Note: the PDK is modified. The flow below ran on IHP SG13G2 with a modified .lib file, in which the cells' delays, pin capacitances and power were randomly rescaled. The results are therefore not those of the original IHP SG13G2. The other PDK files (.lef, .gds, wire RC) are unchanged.

`src/rtl/pipeline_ctrl_unit_pkg.sv`:
```
// Shared types for the pipeline stall/flush sequencer.
//   pipe_ctrl_state_t : sequencer FSM states
//   stage_ctrl_t      : enable/flush pair that drives one pipeline register
//   stage_ctrl()      : builds a stage_ctrl_t from its two bits
package pipeline_ctrl_unit_pkg;

    typedef enum logic [1:0] {
        RUN      = 2'd0,
        MEM_WAIT = 2'd1,
        DRAIN    = 2'd2,
        HALTED   = 2'd3
    } pipe_ctrl_state_t;

    typedef struct packed {
        logic enable;
        logic flush;
    } stage_ctrl_t;

    function automatic stage_ctrl_t stage_ctrl(input logic enable, input logic flush);
        stage_ctrl_t sc;
        sc.enable = enable;
        sc.flush  = flush;
        return sc;
    endfunction

endpackage

```
`src/rtl/pipeline_ctrl_unit_sat_counter.sv`:
```
// Saturating up-counter used for the stall/flush performance counters.
//   CLK   : system clock, rising edge
//   RST   : synchronous active-high reset, clears the count
//   inc   : add one this cycle unless already at all-ones
//   count : registered count value
module sat_counter #(
    parameter int W = 16
) (
    input  logic         CLK,
    input  logic         RST,
    input  logic         inc,
    output logic [W-1:0] count
);

    logic [W-1:0] count_r;

    // Count register: holds at all-ones instead of wrapping.
    always_ff @(posedge CLK) begin
        if (RST) begin
            count_r <= {W{1'b0}};
        end else if (inc && (count_r != {W{1'b1}})) begin
            count_r <= count_r + {{(W-1){1'b0}}, 1'b1};
        end else begin
            count_r <= count_r;
        end
    end

    assign count = count_r;

endmodule

```
`src/rtl/pipeline_ctrl_unit.sv`:
```
// Central stall/flush sequencer for the 5-stage pipeline.
// Inputs : CLK, RST (sync, active-high), ihit, dhit, dmemREN_EX_MEM,
//          dmemWEN_EX_MEM, memREN_ID_EX, Rt_ID_EX, Rs_IF_ID, Rt_IF_ID,
//          pc_redirect_EX, halt_EX_MEM
// Outputs: pc_enable, enable_/flush_ for IF_ID, ID_EX, EX_MEM, MEM_WB
//          (combinational from state + inputs), halted (sticky, registered),
//          stall_count / flush_count (saturating, registered).
module pipeline_ctrl_unit
    import pipeline_ctrl_unit_pkg::*;
#(
    parameter int CNT_W = 16
) (
    input  logic             CLK,
    input  logic             RST,
    input  logic             ihit,
    input  logic             dhit,
    input  logic             dmemREN_EX_MEM,
    input  logic             dmemWEN_EX_MEM,
    input  logic             memREN_ID_EX,
    input  logic [4:0]       Rt_ID_EX,
    input  logic [4:0]       Rs_IF_ID,
    input  logic [4:0]       Rt_IF_ID,
    input  logic             pc_redirect_EX,
    input  logic             halt_EX_MEM,
    output logic             pc_enable,
    output logic             enable_IF_ID,
    output logic             enable_ID_EX,
    output logic             enable_EX_MEM,
    output logic             enable_MEM_WB,
    output logic             flush_IF_ID,
    output logic             flush_ID_EX,
    output logic             flush_EX_MEM,
    output logic             flush_MEM_WB,
    output logic             halted,
    output logic [CNT_W-1:0] stall_count,
    output logic [CNT_W-1:0] flush_count
);

    pipe_ctrl_state_t state_r;
    pipe_ctrl_state_t next_state_s;
    logic             halted_r;

    logic        mem_req_s;
    logic        load_use_s;
    logic        stall_inc_s;
    logic        flush_inc_s;

    // Outcome of the normal-flow rules (redirect, load-use, imiss, advance).
    logic        run_pc_s;
    stage_ctrl_t run_if_id_s;
    stage_ctrl_t run_id_ex_s;
    stage_ctrl_t run_ex_mem_s;
    stage_ctrl_t run_mem_wb_s;

    // Final per-cycle control.
    logic        pc_s;
    stage_ctrl_t if_id_s;
    stage_ctrl_t id_ex_s;
    stage_ctrl_t ex_mem_s;
    stage_ctrl_t mem_wb_s;

    assign mem_req_s  = dmemREN_EX_MEM | dmemWEN_EX_MEM;
    // $zero is never a real dependency, so a load into r0 never stalls.
    assign load_use_s = memREN_ID_EX & (Rt_ID_EX != 5'd0) &
                        ((Rt_ID_EX == Rs_IF_ID) | (Rt_ID_EX == Rt_IF_ID));

    // Normal-flow rules; also reused for the cycle that ends a memory wait.
    always_comb begin
        run_pc_s     = 1'b1;
        run_if_id_s  = stage_ctrl(1'b1, 1'b0);
        run_id_ex_s  = stage_ctrl(1'b1, 1'b0);
        run_ex_mem_s = stage_ctrl(1'b1, 1'b0);
        run_mem_wb_s = stage_ctrl(1'b1, 1'b0);
        if (pc_redirect_EX) begin
            // Wrong-path instructions in IF and ID are squashed; PC loads the target.
            run_if_id_s = stage_ctrl(1'b1, 1'b1);
            run_id_ex_s = stage_ctrl(1'b1, 1'b1);
        end else if (load_use_s) begin
            // Hold PC and IF_ID, inject a bubble into EX.
            run_pc_s    = 1'b0;
            run_if_id_s = stage_ctrl(1'b0, 1'b0);
            run_id_ex_s = stage_ctrl(1'b1, 1'b1);
        end else if (!ihit) begin
            // Fetch not ready: hold PC, bubble into ID, let older work drain.
            run_pc_s    = 1'b0;
            run_if_id_s = stage_ctrl(1'b1, 1'b1);
        end else begin
            run_pc_s = 1'b1;
        end
    end

    // Top-level control selection and next-state decode.
    always_comb begin
        pc_s         = 1'b0;
        if_id_s      = stage_ctrl(1'b0, 1'b0);
        id_ex_s      = stage_ctrl(1'b0, 1'b0);
        ex_mem_s     = stage_ctrl(1'b0, 1'b0);
        mem_wb_s     = stage_ctrl(1'b0, 1'b0);
        next_state_s = state_r;
        if (RST) begin
            if_id_s      = stage_ctrl(1'b0, 1'b1);
            id_ex_s      = stage_ctrl(1'b0, 1'b1);
            ex_mem_s     = stage_ctrl(1'b0, 1'b1);
            mem_wb_s     = stage_ctrl(1'b0, 1'b1);
            next_state_s = RUN;
        end else begin
            case (state_r)
                RUN: begin
                    if (halt_EX_MEM) begin
                        // Let the instructions ahead of halt retire, squash the rest.
                        if_id_s      = stage_ctrl(1'b0, 1'b1);
                        id_ex_s      = stage_ctrl(1'b0, 1'b1);
                        ex_mem_s     = stage_ctrl(1'b0, 1'b1);
                        mem_wb_s     = stage_ctrl(1'b1, 1'b0);
                        next_state_s = DRAIN;
                    end else if (mem_req_s && !dhit) begin
                        next_state_s = MEM_WAIT;
                    end else begin
                        pc_s     = run_pc_s;
                        if_id_s  = run_if_id_s;
                        id_ex_s  = run_id_ex_s;
                        ex_mem_s = run_ex_mem_s;
                        mem_wb_s = run_mem_wb_s;
                    end
                end
                MEM_WAIT: begin
                    // Dcache owns the arbiter: everything freezes until dhit.
                    if (dhit) begin
                        pc_s         = run_pc_s;
                        if_id_s      = run_if_id_s;
                        id_ex_s      = run_id_ex_s;
                        ex_mem_s     = run_ex_mem_s;
                        mem_wb_s     = run_mem_wb_s;
                        next_state_s = RUN;
                    end else begin
                        next_state_s = MEM_WAIT;
                    end
                end
                DRAIN: begin
                    if_id_s      = stage_ctrl(1'b0, 1'b1);
                    id_ex_s      = stage_ctrl(1'b0, 1'b1);
                    ex_mem_s     = stage_ctrl(1'b0, 1'b1);
                    mem_wb_s     = stage_ctrl(1'b1, 1'b0);
                    next_state_s = HALTED;
                end
                HALTED: begin
                    next_state_s = HALTED;
                end
                default: begin
                    next_state_s = RUN;
                end
            endcase
        end
    end

    // FSM state and sticky halted flag.
    always_ff @(posedge CLK) begin
        if (RST) begin
            state_r  <= RUN;
            halted_r <= 1'b0;
        end else begin
            state_r  <= next_state_s;
            halted_r <= halted_r | (state_r == DRAIN);
        end
    end

    assign stall_inc_s = ~pc_s & (state_r != HALTED) & ~RST;
    assign flush_inc_s = (if_id_s.flush | id_ex_s.flush | ex_mem_s.flush | mem_wb_s.flush) & ~RST;

    sat_counter #(.W(CNT_W)) u_stall_cnt (
        .CLK   (CLK),
        .RST   (RST),
        .inc   (stall_inc_s),
        .count (stall_count)
    );

    sat_counter #(.W(CNT_W)) u_flush_cnt (
        .CLK   (CLK),
        .RST   (RST),
        .inc   (flush_inc_s),
        .count (flush_count)
    );

    assign pc_enable     = pc_s;
    assign enable_IF_ID  = if_id_s.enable;
    assign enable_ID_EX  = id_ex_s.enable;
    assign enable_EX_MEM = ex_mem_s.enable;
    assign enable_MEM_WB = mem_wb_s.enable;
    assign flush_IF_ID   = if_id_s.flush;
    assign flush_ID_EX   = id_ex_s.flush;
    assign flush_EX_MEM  = ex_mem_s.flush;
    assign flush_MEM_WB  = mem_wb_s.flush;
    assign halted        = halted_r;

endmodule
```
`config.mk`:
```
export PLATFORM = ihp-sg13g2
export DESIGN_NAME = pipeline_ctrl_unit
export DESIGN_NICKNAME = d
export VERILOG_FILES = /design/src/rtl/pipeline_ctrl_unit_pkg.sv /design/src/rtl/pipeline_ctrl_unit_sat_counter.sv /design/src/rtl/pipeline_ctrl_unit.sv
export SDC_FILE = /design/constraint.sdc
export NUM_CORES = 1
export LEC_CHECK = 0
export BUFFER_PORTS_ARGS = -buffer_cell sg13g2_buf_2
export CAP_MARGIN = 40
export CORE_MARGIN = 30
export CORE_UTILIZATION = 55
export DETAILED_ROUTE_END_ITERATION = 6
export HOLD_SLACK_MARGIN = 0.1
export LIB_FILES = /design/modified/sg13g2_stdcell_typ_1p20V_25C.lib
export PLACE_DENSITY = 0.82
export SLEW_MARGIN = 20
export SYNTH_ARGS = -nofsm -noshare
export SYNTH_HDL_FRONTEND = slang
export SYNTH_SLANG_ARGS = --single-unit
```
`constraint.sdc`:
```
create_clock -name CLK -period 3.65 [get_ports CLK]
set_input_delay 1.095 -clock CLK [delete_from_list [all_inputs] [get_ports CLK]]
set_output_delay 1.095 -clock CLK [all_outputs]
set_load 0.01 [all_outputs]
```
`ihp-sg13g2_excerpts/config.mk`:
```
# From ihp-sg13g2/config.mk (excerpt)
# A value set with ?= is a default, which the design's own settings replace.
export DONT_USE_CELLS += \
sg13g2_lgcp_1 \
sg13g2_sighold \
sg13g2_slgcp_1 \
sg13g2_dfrbp_2
export CORE_MARGIN ?= 17.5
export PLACE_DENSITY ?= 0.65
export MIN_ROUTING_LAYER    ?= Metal2
export MAX_ROUTING_LAYER    ?= Metal5
```
`ihp-sg13g2_excerpts/tech.lef`:
```
# From ihp-sg13g2/lef/sg13g2_tech.lef (excerpt)
LAYER Metal2
  TYPE ROUTING ;
  DIRECTION VERTICAL ;
  PITCH 0.48 ;
  WIDTH 0.20 ;
END Metal2
LAYER Metal3
  TYPE ROUTING ;
  DIRECTION HORIZONTAL ;
  PITCH 0.42 ;
  WIDTH 0.20 ;
END Metal3
LAYER Metal4
  TYPE ROUTING ;
  DIRECTION VERTICAL ;
  PITCH 0.48 ;
  WIDTH 0.20 ;
END Metal4
LAYER Metal5
  TYPE ROUTING ;
  DIRECTION HORIZONTAL ;
  PITCH 0.42 ;
  WIDTH 0.20 ;
END Metal5
# From ihp-sg13g2/lef/sg13g2_stdcell.lef (excerpt)
SITE CoreSite
  CLASS CORE ;
  SIZE 0.48 BY 3.78 ;
END CoreSite
```
`ihp-sg13g2_excerpts/setRC.tcl`:
```
# From ihp-sg13g2/setRC.tcl (excerpt)
# kohm/um and pF/um, for estimates until the routed wires are extracted.
set_layer_rc -layer Metal2 -resistance 2.53519E-03 -capacitance 1.69121E-04
set_layer_rc -layer Metal3 -resistance 1.54329E-03 -capacitance 1.82832E-04
set_layer_rc -layer Metal4 -resistance 6.31424E-04 -capacitance 1.66454E-04
set_layer_rc -layer Metal5 -resistance 6.84051E-04 -capacitance 8.57431E-05
set_wire_rc -signal -resistance 2.07259E-03 -capacitance 1.73072E-04
set_wire_rc -clock -resistance 2.48603E-03 -capacitance 1.44812E-04
```
`ihp-sg13g2_excerpts/modified/cells.lib`:
```
/* Modified .lib (not the original IHP SG13G2 values) */
/* An excerpt, not the whole library; the values are the modified ones that the flow read. Cells:
   for some kinds of gate, the type with the most instances after synthesis of run 1. It also covers
   part of the worst setup path after synthesis of run 1. Some of that path's arcs have their delay
   table, with only the index points near the path's slews and loads. Further tables are examples,
   with their first few index points only. Other cells, attributes and tables are omitted. */
/* /design/modified/sg13g2_stdcell_typ_1p20V_25C.lib (modified) */
library (sg13g2_stdcell_typ_1p20V_25C) {
  delay_model : table_lookup;
  capacitive_load_unit (1,pf);
  leakage_power_unit : "1pW";
  time_unit : "1ns";
  voltage_unit : "1V";
  nom_voltage : 1.2;
  power_lut_template (POWER_7x7ds1) {
    variable_1 : input_transition_time;
    variable_2 : total_output_net_capacitance;
  }
  lu_table_template (TIMING_DELAY_7x7ds1) {
    variable_1 : input_net_transition;
    variable_2 : total_output_net_capacitance;
  }
  power_lut_template (passive_POWER_7x1ds1) {
    variable_1 : input_transition_time;
  }
  cell (sg13g2_a21oi_1) {
    area : 9.072;
    cell_leakage_power : 90.4368;
    pin (Y) {
      direction : "output";
      function : "!((A1*A2)+B1)";
      max_capacitance : 0.3;
      timing () {
        related_pin : "A2";
        timing_sense : negative_unate;
        timing_type : combinational;
        cell_fall (TIMING_DELAY_7x7ds1) {
          index_1 ("0.0186, 0.0966, 0.174");
          index_2 ("0.001, 0.0234, 0.039");
          values ( \
            "0.0747721, 0.236396, 0.345853", \
            "0.124018, 0.300247, 0.410612", \
            "0.15639, 0.355548, 0.470356" \
          );
        }
      }
    }
    pin (A1) {
      direction : "input";
      capacitance : 0.00283308;
    }
    pin (A2) {
      direction : "input";
      capacitance : 0.00286652;
    }
    pin (B1) {
      direction : "input";
      capacitance : 0.00270559;
    }
  }
  cell (sg13g2_and4_1) {
    area : 14.5152;
    cell_leakage_power : 109.374;
    pin (X) {
      direction : "output";
      function : "(A*B*C*D)";
      max_capacitance : 0.3;
      timing () {
        related_pin : "A";
        timing_sense : positive_unate;
        timing_type : combinational;
        cell_rise (TIMING_DELAY_7x7ds1) {
          index_1 ("0.0186, 0.0966, 0.174");
          index_2 ("0.001, 0.0234");
          values ( \
            "0.169537, 0.293009", \
            "0.214351, 0.338845", \
            "0.250953, 0.376814" \
          );
        }
      }
    }
    pin (A) {
      direction : "input";
      capacitance : 0.00251196;
    }
    pin (B) {
      direction : "input";
      capacitance : 0.00264554;
    }
    pin (C) {
      direction : "input";
      capacitance : 0.00264066;
    }
    pin (D) {
      direction : "input";
      capacitance : 0.0026491;
    }
  }
  cell (sg13g2_buf_1) {
    area : 7.2576;
    cell_leakage_power : 132.38;
    pin (X) {
      direction : "output";
      function : "A";
      max_capacitance : 0.3;
      timing () {
        related_pin : "A";
        timing_sense : positive_unate;
        timing_type : combinational;
        cell_rise (TIMING_DELAY_7x7ds1) {
          index_1 ("0.0186, 0.0966, 0.174");
          index_2 ("0.001, 0.0234, 0.039");
          values ( \
            "0.0695813, 0.161441, 0.222447", \
            "0.116164, 0.208919, 0.270025", \
            "0.145303, 0.239091, 0.30008" \
          );
        }
      }
    }
    pin (A) {
      direction : "input";
      capacitance : 0.00192388;
    }
  }
  cell (sg13g2_dfrbpq_1) {
    area : 48.9888;
    cell_leakage_power : 352.256;
    pin (Q) {
      direction : "output";
      function : "IQ";
      max_capacitance : 0.3;
      timing () {
        related_pin : "CLK";
        timing_sense : non_unate;
        timing_type : rising_edge;
        cell_rise (TIMING_DELAY_7x7ds1) {
          index_1 ("0.0186, 0.0966, 0.174");
          index_2 ("0.001, 0.0234");
          values ( \
            "0.251662, 0.356705", \
            "0.312152, 0.41812", \
            "0.353479, 0.459253" \
          );
        }
      }
    }
    pin (CLK) {
      direction : "input";
      capacitance : 0.0034898;
      internal_power () {
        rise_power (passive_POWER_7x1ds1) {
          index_1 ("0.0186, 0.0966");
          values ( \
            "0.0106049, 0.0102341" \
          );
        }
      }
    }
    pin (D) {
      direction : "input";
      capacitance : 0.00178872;
    }
    pin (RESET_B) {
      direction : "input";
      capacitance : 0.00640919;
    }
    ff (IQ,IQN) {
      clear : "RESET_B'";
      clocked_on : "CLK";
      next_state : "D";
    }
  }
  cell (sg13g2_inv_1) {
    area : 5.4432;
    cell_leakage_power : 45.3623;
    pin (Y) {
      direction : "output";
      function : "!(A)";
      max_capacitance : 0.3;
      timing () {
        related_pin : "A";
        timing_sense : negative_unate;
        timing_type : combinational;
        cell_rise (TIMING_DELAY_7x7ds1) {
          index_1 ("0.0186, 0.0966, 0.174");
          index_2 ("0.001, 0.0234, 0.039");
          values ( \
            "0.0224155, 0.0925376, 0.139669", \
            "0.0434184, 0.138843, 0.187853", \
            "0.0539106, 0.175523, 0.230248" \
          );
        }
      }
    }
    pin (A) {
      direction : "input";
      capacitance : 0.00237998;
    }
  }
  cell (sg13g2_mux2_1) {
    area : 18.144;
    cell_leakage_power : 278.363;
    pin (X) {
      direction : "output";
      function : "(!S*A0)+(S*A1)";
      max_capacitance : 0.3;
      timing () {
        related_pin : "A0";
        timing_sense : positive_unate;
        timing_type : combinational;
        cell_rise (TIMING_DELAY_7x7ds1) {
          index_1 ("0.0186, 0.0966");
          index_2 ("0.001, 0.0234");
          values ( \
            "0.0762072, 0.144328", \
            "0.110464, 0.178905" \
          );
        }
      }
    }
    pin (A0) {
      direction : "input";
      capacitance : 0.00272494;
    }
    pin (A1) {
      direction : "input";
      capacitance : 0.00282692;
    }
    pin (S) {
      direction : "input";
      capacitance : 0.0049493;
    }
  }
  cell (sg13g2_nand3_1) {
    area : 9.072;
    cell_leakage_power : 99.3907;
    pin (Y) {
      direction : "output";
      function : "!(A*B*C)";
      max_capacitance : 0.3;
      timing () {
        related_pin : "A";
        timing_sense : negative_unate;
        timing_type : combinational;
        cell_rise (TIMING_DELAY_7x7ds1) {
          index_1 ("0.0186, 0.0966, 0.174");
          index_2 ("0.001, 0.0234");
          values ( \
            "0.0322794, 0.112628", \
            "0.0621107, 0.166784", \
            "0.0769135, 0.209819" \
          );
        }
      }
      internal_power () {
        related_pin : "C";
        rise_power (POWER_7x7ds1) {
          index_1 ("0.0186, 0.0966");
          index_2 ("0.001, 0.0234");
          values ( \
            "0.00235165, 0.00236357", \
            "0.00213936, 0.00225689" \
          );
        }
      }
    }
    pin (A) {
      direction : "input";
      capacitance : 0.00342693;
    }
    pin (B) {
      direction : "input";
      capacitance : 0.00358129;
    }
    pin (C) {
      direction : "input";
      capacitance : 0.00354521;
    }
  }
  cell (sg13g2_nor2_1) {
    area : 7.2576;
    cell_leakage_power : 58.8757;
    pin (Y) {
      direction : "output";
      function : "!(A+B)";
      max_capacitance : 0.3;
      timing () {
        related_pin : "A";
        timing_sense : negative_unate;
        timing_type : combinational;
        cell_rise (TIMING_DELAY_7x7ds1) {
          index_1 ("0.0186, 0.0966, 0.174");
          index_2 ("0.001, 0.0234, 0.039");
          values ( \
            "0.0465622, 0.191938, 0.291593", \
            "0.0728278, 0.226484, 0.326474", \
            "0.0870995, 0.256628, 0.357893" \
          );
        }
      }
      internal_power () {
        related_pin : "B";
        rise_power (POWER_7x7ds1) {
          index_1 ("0.0186, 0.0966, 0.174");
          index_2 ("0.001, 0.0234, 0.039");
          values ( \
            "0.00165321, 0.00196243, 0.00196429", \
            "0.00159147, 0.00177497, 0.00180125", \
            "0.00170552, 0.0017586, 0.00177269" \
          );
        }
      }
    }
    pin (A) {
      direction : "input";
      capacitance : 0.00301027;
    }
    pin (B) {
      direction : "input";
      capacitance : 0.00288987;
    }
  }
  cell (sg13g2_o21ai_1) {
    area : 9.072;
    cell_leakage_power : 148.169;
    pin (Y) {
      direction : "output";
      function : "!((A1+A2)*B1)";
      max_capacitance : 0.3;
      timing () {
        related_pin : "A2";
        timing_sense : negative_unate;
        timing_type : combinational;
        cell_rise (TIMING_DELAY_7x7ds1) {
          index_1 ("0.0186, 0.0966, 0.174");
          index_2 ("0.001, 0.0234");
          values ( \
            "0.0824622, 0.305073", \
            "0.123935, 0.355309", \
            "0.153044, 0.404381" \
          );
        }
      }
    }
    pin (A1) {
      direction : "input";
      capacitance : 0.00387728;
    }
    pin (A2) {
      direction : "input";
      capacitance : 0.00384169;
    }
    pin (B1) {
      direction : "input";
      capacitance : 0.00369107;
    }
  }
  cell (sg13g2_or2_1) {
    area : 9.072;
    pin (X) {
      direction : "output";
      function : "(A+B)";
      max_capacitance : 0.3;
      timing () {
        related_pin : "B";
        timing_sense : positive_unate;
        timing_type : combinational;
        cell_rise (TIMING_DELAY_7x7ds1) {
          index_1 ("0.0966, 0.174");
          index_2 ("0.001, 0.0234");
          values ( \
            "0.153729, 0.271783", \
            "0.191872, 0.311425" \
          );
        }
      }
    }
    pin (A) {
      direction : "input";
      capacitance : 0.00249344;
    }
    pin (B) {
      direction : "input";
      capacitance : 0.00232009;
    }
  }
  cell (sg13g2_or3_1) {
    area : 12.7008;
    cell_leakage_power : 101.196;
    pin (X) {
      direction : "output";
      function : "(A+B+C)";
      max_capacitance : 0.3;
    }
    pin (A) {
      direction : "input";
      capacitance : 0.00262017;
    }
    pin (B) {
      direction : "input";
      capacitance : 0.00255291;
    }
    pin (C) {
      direction : "input";
      capacitance : 0.00242711;
    }
  }
  cell (sg13g2_or4_1) {
    area : 14.5152;
    pin (X) {
      direction : "output";
      function : "(A+B+C+D)";
      max_capacitance : 0.3;
      timing () {
        related_pin : "A";
        timing_sense : positive_unate;
        timing_type : combinational;
        cell_fall (TIMING_DELAY_7x7ds1) {
          index_1 ("0.0186, 0.0966");
          index_2 ("0.001, 0.0234");
          values ( \
            "0.331658, 0.48646", \
            "0.378268, 0.533032" \
          );
        }
      }
    }
    pin (A) {
      direction : "input";
      capacitance : 0.00261373;
    }
    pin (B) {
      direction : "input";
      capacitance : 0.00252212;
    }
    pin (C) {
      direction : "input";
      capacitance : 0.00248903;
    }
    pin (D) {
      direction : "input";
      capacitance : 0.00240611;
    }
  }
  cell (sg13g2_tiehi) {
    area : 7.2576;
    cell_leakage_power : 59.2274;
    pin (L_HI) {
      direction : "output";
      function : "1";
    }
  }
  cell (sg13g2_xor2_1) {
    area : 14.5152;
    cell_leakage_power : 256.896;
    pin (X) {
      direction : "output";
      function : "(A^B)";
      max_capacitance : 0.3;
      timing () {
        related_pin : "A";
        timing_sense : non_unate;
        timing_type : combinational;
        cell_rise (TIMING_DELAY_7x7ds1) {
          index_1 ("0.0186, 0.0966, 0.174");
          index_2 ("0.001, 0.0234, 0.039");
          values ( \
            "0.0769313, 0.249774, 0.368153", \
            "0.114415, 0.293135, 0.411899", \
            "0.137354, 0.329635, 0.449394" \
          );
        }
      }
    }
    pin (A) {
      direction : "input";
      capacitance : 0.00574527;
    }
    pin (B) {
      direction : "input";
      capacitance : 0.00513561;
    }
  }
}
```
Results with the modified .lib:
== The excerpt's cells in the synthesized netlist of run 1 ==
{| class="wikitable"
|+ Instances and area
! library cell !! number !! area of all instances (µm²)
|-
| dfrbpq_1 || 35 || 1,714.6
|-
| nor2_1 || 31 || 225.0
|-
| nand3_1 || 28 || 254.0
|-
| inv_1 || 25 || 136.1
|-
| a21oi_1 || 24 || 217.7
|-
| mux2_1 || 12 || 217.7
|-
| o21ai_1 || 12 || 108.9
|-
| xor2_1 || 10 || 145.2
|-
| and4_1 || 8 || 116.1
|-
| buf_1 || 7 || 50.8
|-
| or3_1 || 2 || 25.4
|-
| or4_1 || 1 || 14.5
|-
| or2_1 || 1 || 9.1
|-
| tiehi || 1 || 7.3
|-
| other types (18) || 86 || 994.3
|-
| total || 283 || 4,236.6
|}

== Worst setup path after synthesis of run 1, arc by arc ==
Ideal clock, no wire load.

* Path kind: in2out
* Input arrival: 1.0950 ns

{| class="wikitable"
|+ Arcs
! library cell !! pins !! transitions !! input transition (ns) !! load (pF) !! cell delay (ns) !! output arrival (ns)
|-
| or4_1 || A->X || fall->fall || 0.0000 || 0.0064 || 0.3582 || 1.4532
|-
| o21ai_1 || A2->Y || fall->rise || 0.0944 || 0.0075 || 0.1896 || 1.6428
|-
| or2_1 || B->X || rise->rise || 0.1661 || 0.0087 || 0.2292 || 1.8720
|-
| a21oi_1 || A2->Y || rise->fall || 0.0929 || 0.0036 || 0.1423 || 2.0143
|-
| o21ai_1 || A2->Y || fall->rise || 0.0844 || 0.0100 || 0.2099 || 2.2241
|}

* Arrival: 2.2241 ns
* Data required time: 2.5550 ns
* Slack: 0.3309 ns

Results with the modified .lib:
==> impl_results.md, run 1 <==
* F_max at 0.275 GHz
* Area taken by flip-flops and latches at 1710 um2
* Rows at 23
* Initial antenna violation count at 0
* Total power at 916 uW
* Routed length on Metal4 at 161 um
* Dpl cell area at 5000 um2
* Worst VDD drop at 1.94 mV
* H-tree Lvls at 3
* DP Worst Slack at 0.0407 ns
* Clk slew on worst S/H paths at 0.06 ns
* Vias at 2266
* Num CTS Buffers at 9
* Final Skew at 0.00884 ns
* Root Driver: buf_4
* Crit Path Max Fanout at 4
* Post-DR wirelength/cell at 22.7 um
* Clock Path Buffers at 2
* Seq/Total Area, Yosys at 40.5%
* Warnings, synthesis at 1
* Initial DRC Count at 147
* Post-synth top area share at 40.5%
* DR vias/cell at 5.58
* Largest net degree at the start of global routing at 9
* PwrDens at 173 nW/um2
* Flop2flop setup slack at 0.96 ns
* Worst Path Arrival at 2.55 ns
* Post-synthesis compound-gate area fraction at 13.8%
* Max Cap Viol at 0
* Tightest Pin Transition at 0.472 ns
* Hold path endpoint: halted
* Synthesized area at 4240 um2
* Dominant cells by area after synthesis: dfrbpq_1 40%, nand3_1 6.0%, nor2_1 5.3%
* Simple-gate share of the synthesized area at 28.3%
* Avg Cell Area, Syn at 15.0 um2
* Worst hold path class: reg -> reg
* Final Setup Violations at 0
* Area Overhead vs Synth at 25.4%
* Die ar. at 21800 um2
* Total global routing track utilization at 5.49%
* RSZ-0062 raised after global routing: yes
* # Taps at 0
* Critical Path RT at 2.55 ns
* Pins over their slew limit at 0
* Synth cell types at 32
* Worst reg-to-reg path cell count at 8
* Synth top cells by count: 35 x dfrbpq_1, 31 x nor2_1, 28 x nand3_1
* Seq cells post-synth at 35
* Clk Latency, worst-skew pair at 0.32 ns
* Total core area at 7600 um2
* Worst Slack Setup Final at 0.00814 ns
* Xor/xnor share of the synthesized area at 3.43%
* Leakage at 169 nW
* Share of layout cells above drive strength 1 at 21.7%
* Starting Density at 55.8%
* Die Width at 148 um
* Max-fanout violation count at 0
* Die span in y at 148 um
* Final Hold Vio Count at 0
* Metal2 WL at 4880 um
* Multi-input gate area at 2160 um2
* Filler Cells Inserted at 377
* Status: finished, final reports clean
* RR Endpoint: u_flush_cnt.count[15]
* Clock sinks at 35
* Post-synthesis mux area share at 5.14%
* CTS tree: done
* Hold path depth at 2
* Hold path startpoint: halted
* Global route overflow at 0
* Main combinational cell family by area after synthesis: simple AND/OR/NAND/NOR gates
* Area leader, netlist: dfrbpq_1
* Crit path time final at 3.64 ns
* I/O pin count at 66
* Top FF cell, synth: dfrbpq_1
* Ant diodes at 0
* Setup crit start kind: input port
* R2R Path Start: state_r[0]
* Number of global-route vias before repair at 2146
* Hold_ws at 0.487 ns
* Mapped Cells at 283
* Routability cong. at 0.575
* Drt pass-1 iters at 4
* DRC viols at 0
* Final Cycle Share at 99.8%
* I/O Buffers at 65
* Rel. slew slack at 81.2%
* First-pass GRT wire length at 13700 um
* Fin nets at 427
* Post-DP HPWL at 7270 um
* Crit end category: output port
* Post-Route WL at 9230 um
* CTS Hold Bufs at 0
* Routed Antenna Nets at 0
* Critical path type: in -> out
* Design area at 5310 um2
* Routed wl Metal3 at 4190 um
* Dominant cell by count in the synthesized netlist: dfrbpq_1
-- cell type report --
type	count	share of cell area, %
Inverter	25	2.56
Multi-Input combinational cell	207	40.7
Tie cell	35	4.78
Sequential cell	35	32.3
Clock buffer	14	3.83
Timing Repair Buffer	90	15.9
-- state kept, by name, indices dropped and copies added, names as in the netlist --
signal,count
u_flush_cnt.count,16
halted,1
state_r,2
u_stall_cnt.count,16
-- routing by layer --
| layer | part of all wire, % | track usage, % |
|---|---|---|
| Metal2 | 53 | 13.3 |
| Metal4 | 1.7 | 0 |
| Metal5 | 0 | 0 |
| Metal3 | 45 | 9.08 |
-- cells in the final DEF (no fill, tap or decap), types with 3 or more instances in the layout --
| master | synthesis | routed |
|---|---|---|
| buf_2 | 0 | 66 |
| dfrbpq_1 | 35 | 35 |
| tiehi | 1 | 35 |
| nor2_1 | 31 | 31 |
| nand3_1 | 28 | 28 |
| inv_1 | 25 | 25 |
| a21oi_1 | 24 | 21 |
| buf_1 | 7 | 21 |
| nand2_1 | 16 | 16 |
| a21o_1 | 16 | 16 |
| buf_4 | 2 | 14 |
| o21ai_1 | 12 | 12 |
| mux2_1 | 12 | 12 |
| nor2b_1 | 11 | 11 |
| nand4_1 | 11 | 11 |
| xor2_1 | 10 | 10 |
| nor3_1 | 8 | 8 |
| and4_1 | 8 | 8 |
| a21oi_2 | 0 | 3 |
| a221oi_1 | 3 | 3 |
| and3_1 | 3 | 3 |
-- critical path, cell delays in order --
cell and delay (ns):
buf_2 0.11, xor2_1 0.15, nor3_1 0.13, a22oi_1 0.21
or2_1 0.30, buf_2 0.16, a21oi_2 0.12, nand2b_1 0.13
buf_2 0.13
-- how the worst max path moves through the flow --
stage,start,endpoint,slack (ns)
3_3_place_gp,Rt_ID_EX[0],flush_IF_ID,0.09
3_5_place_dp,Rt_ID_EX[0],flush_IF_ID,0.04
6_report,Rt_ID_EX[4],flush_ID_EX,0.008
5_1_grt,Rt_ID_EX[1],flush_ID_EX,-0.07
4_1_cts,Rt_ID_EX[0],flush_IF_ID,0.03
2_1_floorplan,Rt_ID_EX[0],flush_IF_ID,0.33
-- power by group --
group / internal [mW] / switching, mW
sequential: 0.507 / 0.00874
clock: 0.195 / 0.102
combinational: 0.0505 / 0.0533
-- cells by family after synthesis --
logic type / after synthesis
multiplexers: 12
XOR/XNOR: 10
other: 1
buffers and inverters: 40
AND/OR/NAND/NOR: 129
AO/OA/AOI/OAI: 56
flip-flops: 35
-- stage by stage --
step	setup TNS, ns	instances	util [%]
4_1_cts	0	403	68.6
3_3_place_gp	0	389	65.9
3_5_place_dp	0	389	65.9
2_1_floorplan	0	317	-
6_report	0	406	69.9
5_1_grt	-0.172	406	69.9
-- what timing repair did --
item | 4_1_cts | 5_1_grt
gates resized for setup | 0 | 8
hold endpoints to repair | 0 | 0
setup buffers | 0 | 3
setup endpoints to repair | 0 | 1
No activity file was read; power rests on OpenSTA's default activity.
==> run 2, diff against run 1 <==
--- a/config.mk
+++ b/config.mk
@@ -12,7 +12,7 @@
 export DETAILED_ROUTE_END_ITERATION = 6
 export HOLD_SLACK_MARGIN = 0.1
 export LIB_FILES = /design/modified/sg13g2_stdcell_typ_1p20V_25C.lib
-export PLACE_DENSITY = 0.82
+export PLACE_DENSITY = 0.84
 export SLEW_MARGIN = 20
 export SYNTH_ARGS = -nofsm -noshare
 export SYNTH_HDL_FRONTEND = slang
Results with the modified .lib:
==> run 2 against run 1 <==
The run now ends with setup timing unresolved. Fmax shrank 0.67%. Combinational power shrank 4%. Critical endpoint is now flush_IF_ID. Clock power is essentially flat.
==> impl_results.md, run 2 (synthesis gave the netlist of run 1 again) <==
* Max-fanout violation count at 0
* Max Cap Viol at 0
* Routed Antenna Nets at 0
* Total core area at 7600 um2
* Starting Density at 55.8%
* Flop2flop setup slack at 1.08 ns
* Worst VDD drop at 1.39 mV
* Drt pass-1 iters at 4
* CTS tree: done
* I/O Buffers at 65
* Slowest CP cell: or4_1
* Critical Path RT at 2.55 ns
* Routed wl Metal3 at 4300 um
* Status: finished with violations
* Crit end category: output port
* Clock Path Buffers at 2
* Die span in y at 148 um
* Crit path cell chain: buf_16, or4_1, o21ai_1, or2_1, a21oi_2, o21ai_1, buf_2
* Hold_ws at 0.481 ns
* Clock sinks at 35
* Rel. slew slack at 82.5%
* Worst Slack Setup Final at -0.0165 ns
* Failing checks: setup timing
* Final Skew at 0.00689 ns
* I/O pin count at 66
* DP Worst Slack at 0.0275 ns
* Worst hold path class: reg -> reg
* Crit path buffers/inverters at 2
* Share of layout cells above drive strength 1 at 21.2%
* DR vias/cell at 5.63
* Final Setup Violations at 2
* Final Hold Vio Count at 0
* Num CTS Buffers at 9
* Initial DRC Count at 112
* DRC viols at 0
* NetSw at 161 uW
* Root Driver: buf_4
* Fin nets at 422
* Crit Path Max Fanout at 3
* F_max at 0.273 GHz
* Leakage at 168 nW
* Vias at 2258
* First-pass GRT wire length at 14100 um
* Pins over their slew limit at 0
* Clock group share of total power at 32.4%
* Initial antenna violation count at 0
* Post-Route WL at 9260 um
* Largest net degree at the start of global routing at 9
* PwrDens at 173 nW/um2
* CP peak stage delay at 0.40 ns
* Worst Path Arrival at 2.57 ns
* Clk slew on worst S/H paths at 0.06 ns
* Commonest non-fill, non-tap cell in the layout: buf_2
* Setup crit start kind: input port
* Global route overflow at 0
* Die Width at 148 um
* Uppermost routed layer: Metal4
* CP dominant cell by count: o21ai_1
* Placed cells at 386
* Switching share of total power at 17.7%
* # Taps at 0
* Ant diodes at 0
* Crit path time final at 3.67 ns
* Final Cycle Share at 100%
* RSZ-0062 raised after global routing: yes
* Post-DR wirelength/cell at 23.1 um
* Int Pwr at 750 uW
* Die ar. at 21800 um2
* Logic gate share of total power at 10.9%
* Post-layout util at 69.3%
* Critical path type: in -> out
* Fin cells at 401
* Sequential power share at 56.7%
* Crit path max-delay family: simple AND/OR/NAND/NOR gates
* Total global routing track utilization at 5.74%
* Most frequent cells in the layout: 65 x buf_2, 35 x dfrbpq_1, 35 x tiehi
* Area Overhead vs Synth at 24.2%
* Routed length on Metal4 at 230 um
* Clk Latency, worst-skew pair at 0.33 ns
* Routability cong. at 0.613
* Rows at 23
* Metal2 WL at 4720 um
* CTS Hold Bufs at 0
* Post-DP HPWL at 7400 um
* Tightest Pin Transition at 0.439 ns
* Number of global-route vias before repair at 2231
* H-tree Lvls at 3
[run 2: cell count changes in the layout (fill, tap and decap cells not counted), sizes merged]
| cell | previous run | this run |
|---|---|---|
| buf | 104 | 99 |
[run 2: final cells by class]
class | instances | area [um2]
fill | 394 | 2330
timing repair buffer | 85 | 806
sequential | 35 | 1710
clock buffer | 14 | 203
multi-input combinational | 207 | 2150
tie | 35 | 254
inverter | 25 | 136
[run 2: metal layers]
metal | track usage, % | up-vias
Metal4 | 0.0625 | 0
Metal5 | 0 | -
Metal1 | - | 1216
Metal2 | 13.7 | 991
Metal3 | 9.58 | 51
[run 2: stage by stage]
step / power, mW / area, um2 / TNS [ns]
finish: 0.911 / 5260 / -0.0238
global route: 0.941 / 5260 / -0.165
CTS: 0.911 / 5190 / 0
detailed placement: 0.619 / 4980 / 0
global placement: 0.616 / 4980 / 0
floorplan: 0.590 / 4480 / 0
[run 2: worst paths after layout]
path	to	startpoint	depth (start not counted)
max	flush_IF_ID	Rt_ID_EX[1]	7
min reg2reg	halted	halted	2
min	halted	halted	2
max reg2reg	u_flush_cnt.count[6]	state_r[0]	8
[run 2: worst min-delay path, delay by kind of cell, from the launching register on]
family	cells	cell delay [ns]
AND/OR/NAND/NOR	1	0.05
flip-flops	1	0.31
AO/OA/AOI/OAI	1	0.08
[run 2: power groups by stage]
stage	sequential [mW]	combinational (mW)	clock, mW
2_1_floorplan	0.525	0.0650	0
3_3_place_gp	0.525	0.0916	0
3_5_place_dp	0.525	0.0941	0
4_1_cts	0.516	0.0944	0.300
5_1_grt	0.517	0.110	0.314
6_report	0.516	0.0994	0.295
[run 2: what timing repair did]
action / 4_1_cts / 5_1_grt
setup buffers: 0 / 1
resized for setup: 0 / 5
endpoints found under the setup margin: 0 / 3
==> run 3, diff against run 2 <==
--- a/config.mk
+++ b/config.mk
@@ -9,6 +9,7 @@
 export CAP_MARGIN = 40
 export CORE_MARGIN = 30
 export CORE_UTILIZATION = 55
+export CTS_BUF_LIST = sg13g2_buf_16
 export DETAILED_ROUTE_END_ITERATION = 6
 export HOLD_SLACK_MARGIN = 0.1
 export LIB_FILES = /design/modified/sg13g2_stdcell_typ_1p20V_25C.lib
Results with the modified .lib:
==> run 3 against run 2 <==
The flow still finishes with violations (setup timing). Critical path type unchanged. Power rose by 39%. Worst setup slack got worse by 0.0080 ns. Largest cell class unchanged. Fmax fell by 0.22%. Die area stayed put. Critical endpoint unchanged. Combinational power is essentially flat.
==> impl_results.md, run 3 (synthesis gave the netlist of run 1 again) <==
* Post-DR wirelength/cell at 23.1 um
* Routed Antenna Nets at 0
* Crit Path Max Fanout at 3
* Post-Route WL at 9260 um
* Setup TNS at -0.0245 ns
* Worst VDD drop at 2.03 mV
* Rel. slew slack at 81.9%
* Final Cycle Share at 101%
* Die Width at 148 um
* Leakage at 163 nW
* Crit path time final at 3.67 ns
* H-tree Lvls at 3
* Routability cong. at 0.613
* Share of layout cells above drive strength 1 at 21.2%
* Hold path endpoint: halted
* CTS tree: done
* Root Driver: buf_16
* F_max at 0.272 GHz
* Critical Path Source: Rt_ID_EX[1]
* # Taps at 0
* Worst hold path class: reg -> reg
* Hold path depth at 2
* Starting Density at 55.8%
* Initial antenna violation count at 0
* Drt pass-1 iters at 4
* Critical path type: in -> out
* Max-fanout violation count at 0
* Commonest non-fill, non-tap cell in the layout: buf_2
* Worst Path Arrival at 2.58 ns
* Initial DRC Count at 119
* Status: finished with violations
* Placed cells at 386
* Rows at 23
* Final Hold Vio Count at 0
* Final Skew at 0.00252 ns
* Total power at 1.27 mW
* Clk slew on worst S/H paths at 0.03 ns
* Die ar. at 21800 um2
* Fin cells at 401
* Largest net degree at the start of global routing at 9
* Area Overhead vs Synth at 29.9%
* Fin nets at 422
* Num CTS Buffers at 9
* CTS Hold Bufs at 0
* Worst Slack Setup Final at -0.0245 ns
* DRC viols at 0
* Failing checks: setup timing
* Max Cap Viol at 0
* Post-layout util at 72.5%
* PwrDens at 231 nW/um2
* Setup crit start kind: input port
* Ant diodes at 0
* I/O Buffers at 65
* RSZ-0062 raised after global routing: yes
* Critical Path RT at 2.55 ns
* Hold path startpoint: halted
* Post-DP HPWL at 7400 um
* Die span in y at 148 um
* Clock Path Buffers at 2
* Final Setup Violations at 1
* Vias at 2295
* Crit end category: output port
* Global route overflow at 0
* Clock sinks at 35
* Number of global-route vias before repair at 2224
* Pins over their slew limit at 0
* I/O pin count at 66
* Filler Cells Inserted at 370
* DR vias/cell at 5.72
* Clk Latency, worst-skew pair at 0.23 ns
* R2R Path Start: state_r[0]
* Worst reg-to-reg path cell count at 8
* RR Endpoint: u_flush_cnt.count[11]
* Flop2flop setup slack at 1.10 ns
* Total core area at 7600 um2
* Tightest Pin Transition at 0.453 ns
* Total global routing track utilization at 5.82%
* First-pass GRT wire length at 14100 um
* Most frequent cells in the layout: 65 x buf_2, 35 x dfrbpq_1, 35 x tiehi
## run 3: where the power goes
| part | internal (mW) | switching (mW) | total (mW) |
|---|---|---|---|
| clock network | 0.509 | 0.142 | 0.651 |
| registers | 0.511 | 0.00896 | 0.520 |
| logic | 0.0485 | 0.0509 | 0.0995 |
## run 3: through the flow
| stage | hold WS (ns) | worst slack, ns | area (um2) |
|---|---|---|---|
| CTS | 0.476 | 0.0212 | 5430 |
| floorplan | 0.485 | 0.331 | 4480 |
| global placement | 0.454 | 0.0817 | 4980 |
| detailed placement | 0.463 | 0.0275 | 4980 |
| global route | 0.515 | -0.0761 | 5500 |
| finish | 0.472 | -0.0245 | 5500 |
## run 3: cell type report
| class | instances | area (um2) | area share (%) |
|---|---|---|---|
| Multi-Input combinational cell | 207 | 2150 | 39.1 |
| Sequential cell | 35 | 1710 | 31.1 |
| Timing Repair Buffer | 85 | 806 | 14.6 |
| Clock buffer | 9 | 408 | 7.42 |
| Tie cell | 35 | 254 | 4.61 |
| Inverter | 25 | 136 | 2.47 |
| Clock inverter | 5 | 36.3 | 0.659 |
## run 3: per-layer routing
layer   GRT usage [%]  wire length, um
Metal2           14.2             4720
Metal5              0                0
Metal3           9.58             4270
Metal4              0              276
## run 3: how the worst max path moves through the flow
stage | endpoint | slack (ns) | depth (start not counted)
final | flush_IF_ID | -0.02 | 7
after global routing | flush_IF_ID | -0.08 | 7
after CTS | flush_IF_ID | 0.02 | 7
after detailed placement | flush_IF_ID | 0.03 | 7
after global placement | flush_IF_ID | 0.08 | 7
after floorplan | flush_IF_ID | 0.33 | 5
## run 3: repair_timing
action	4_1_cts	5_1_grt
setup buffers	0	1
endpoints found under the setup margin	0	3
gates resized for setup	0	5
## run 3: critical path, cell delays in order
cell and delay (ns):
buf_16 0.08, or4_1 0.40, o21ai_1 0.22, or2_1 0.29
a21oi_2 0.15, o21ai_1 0.17, buf_2 0.18
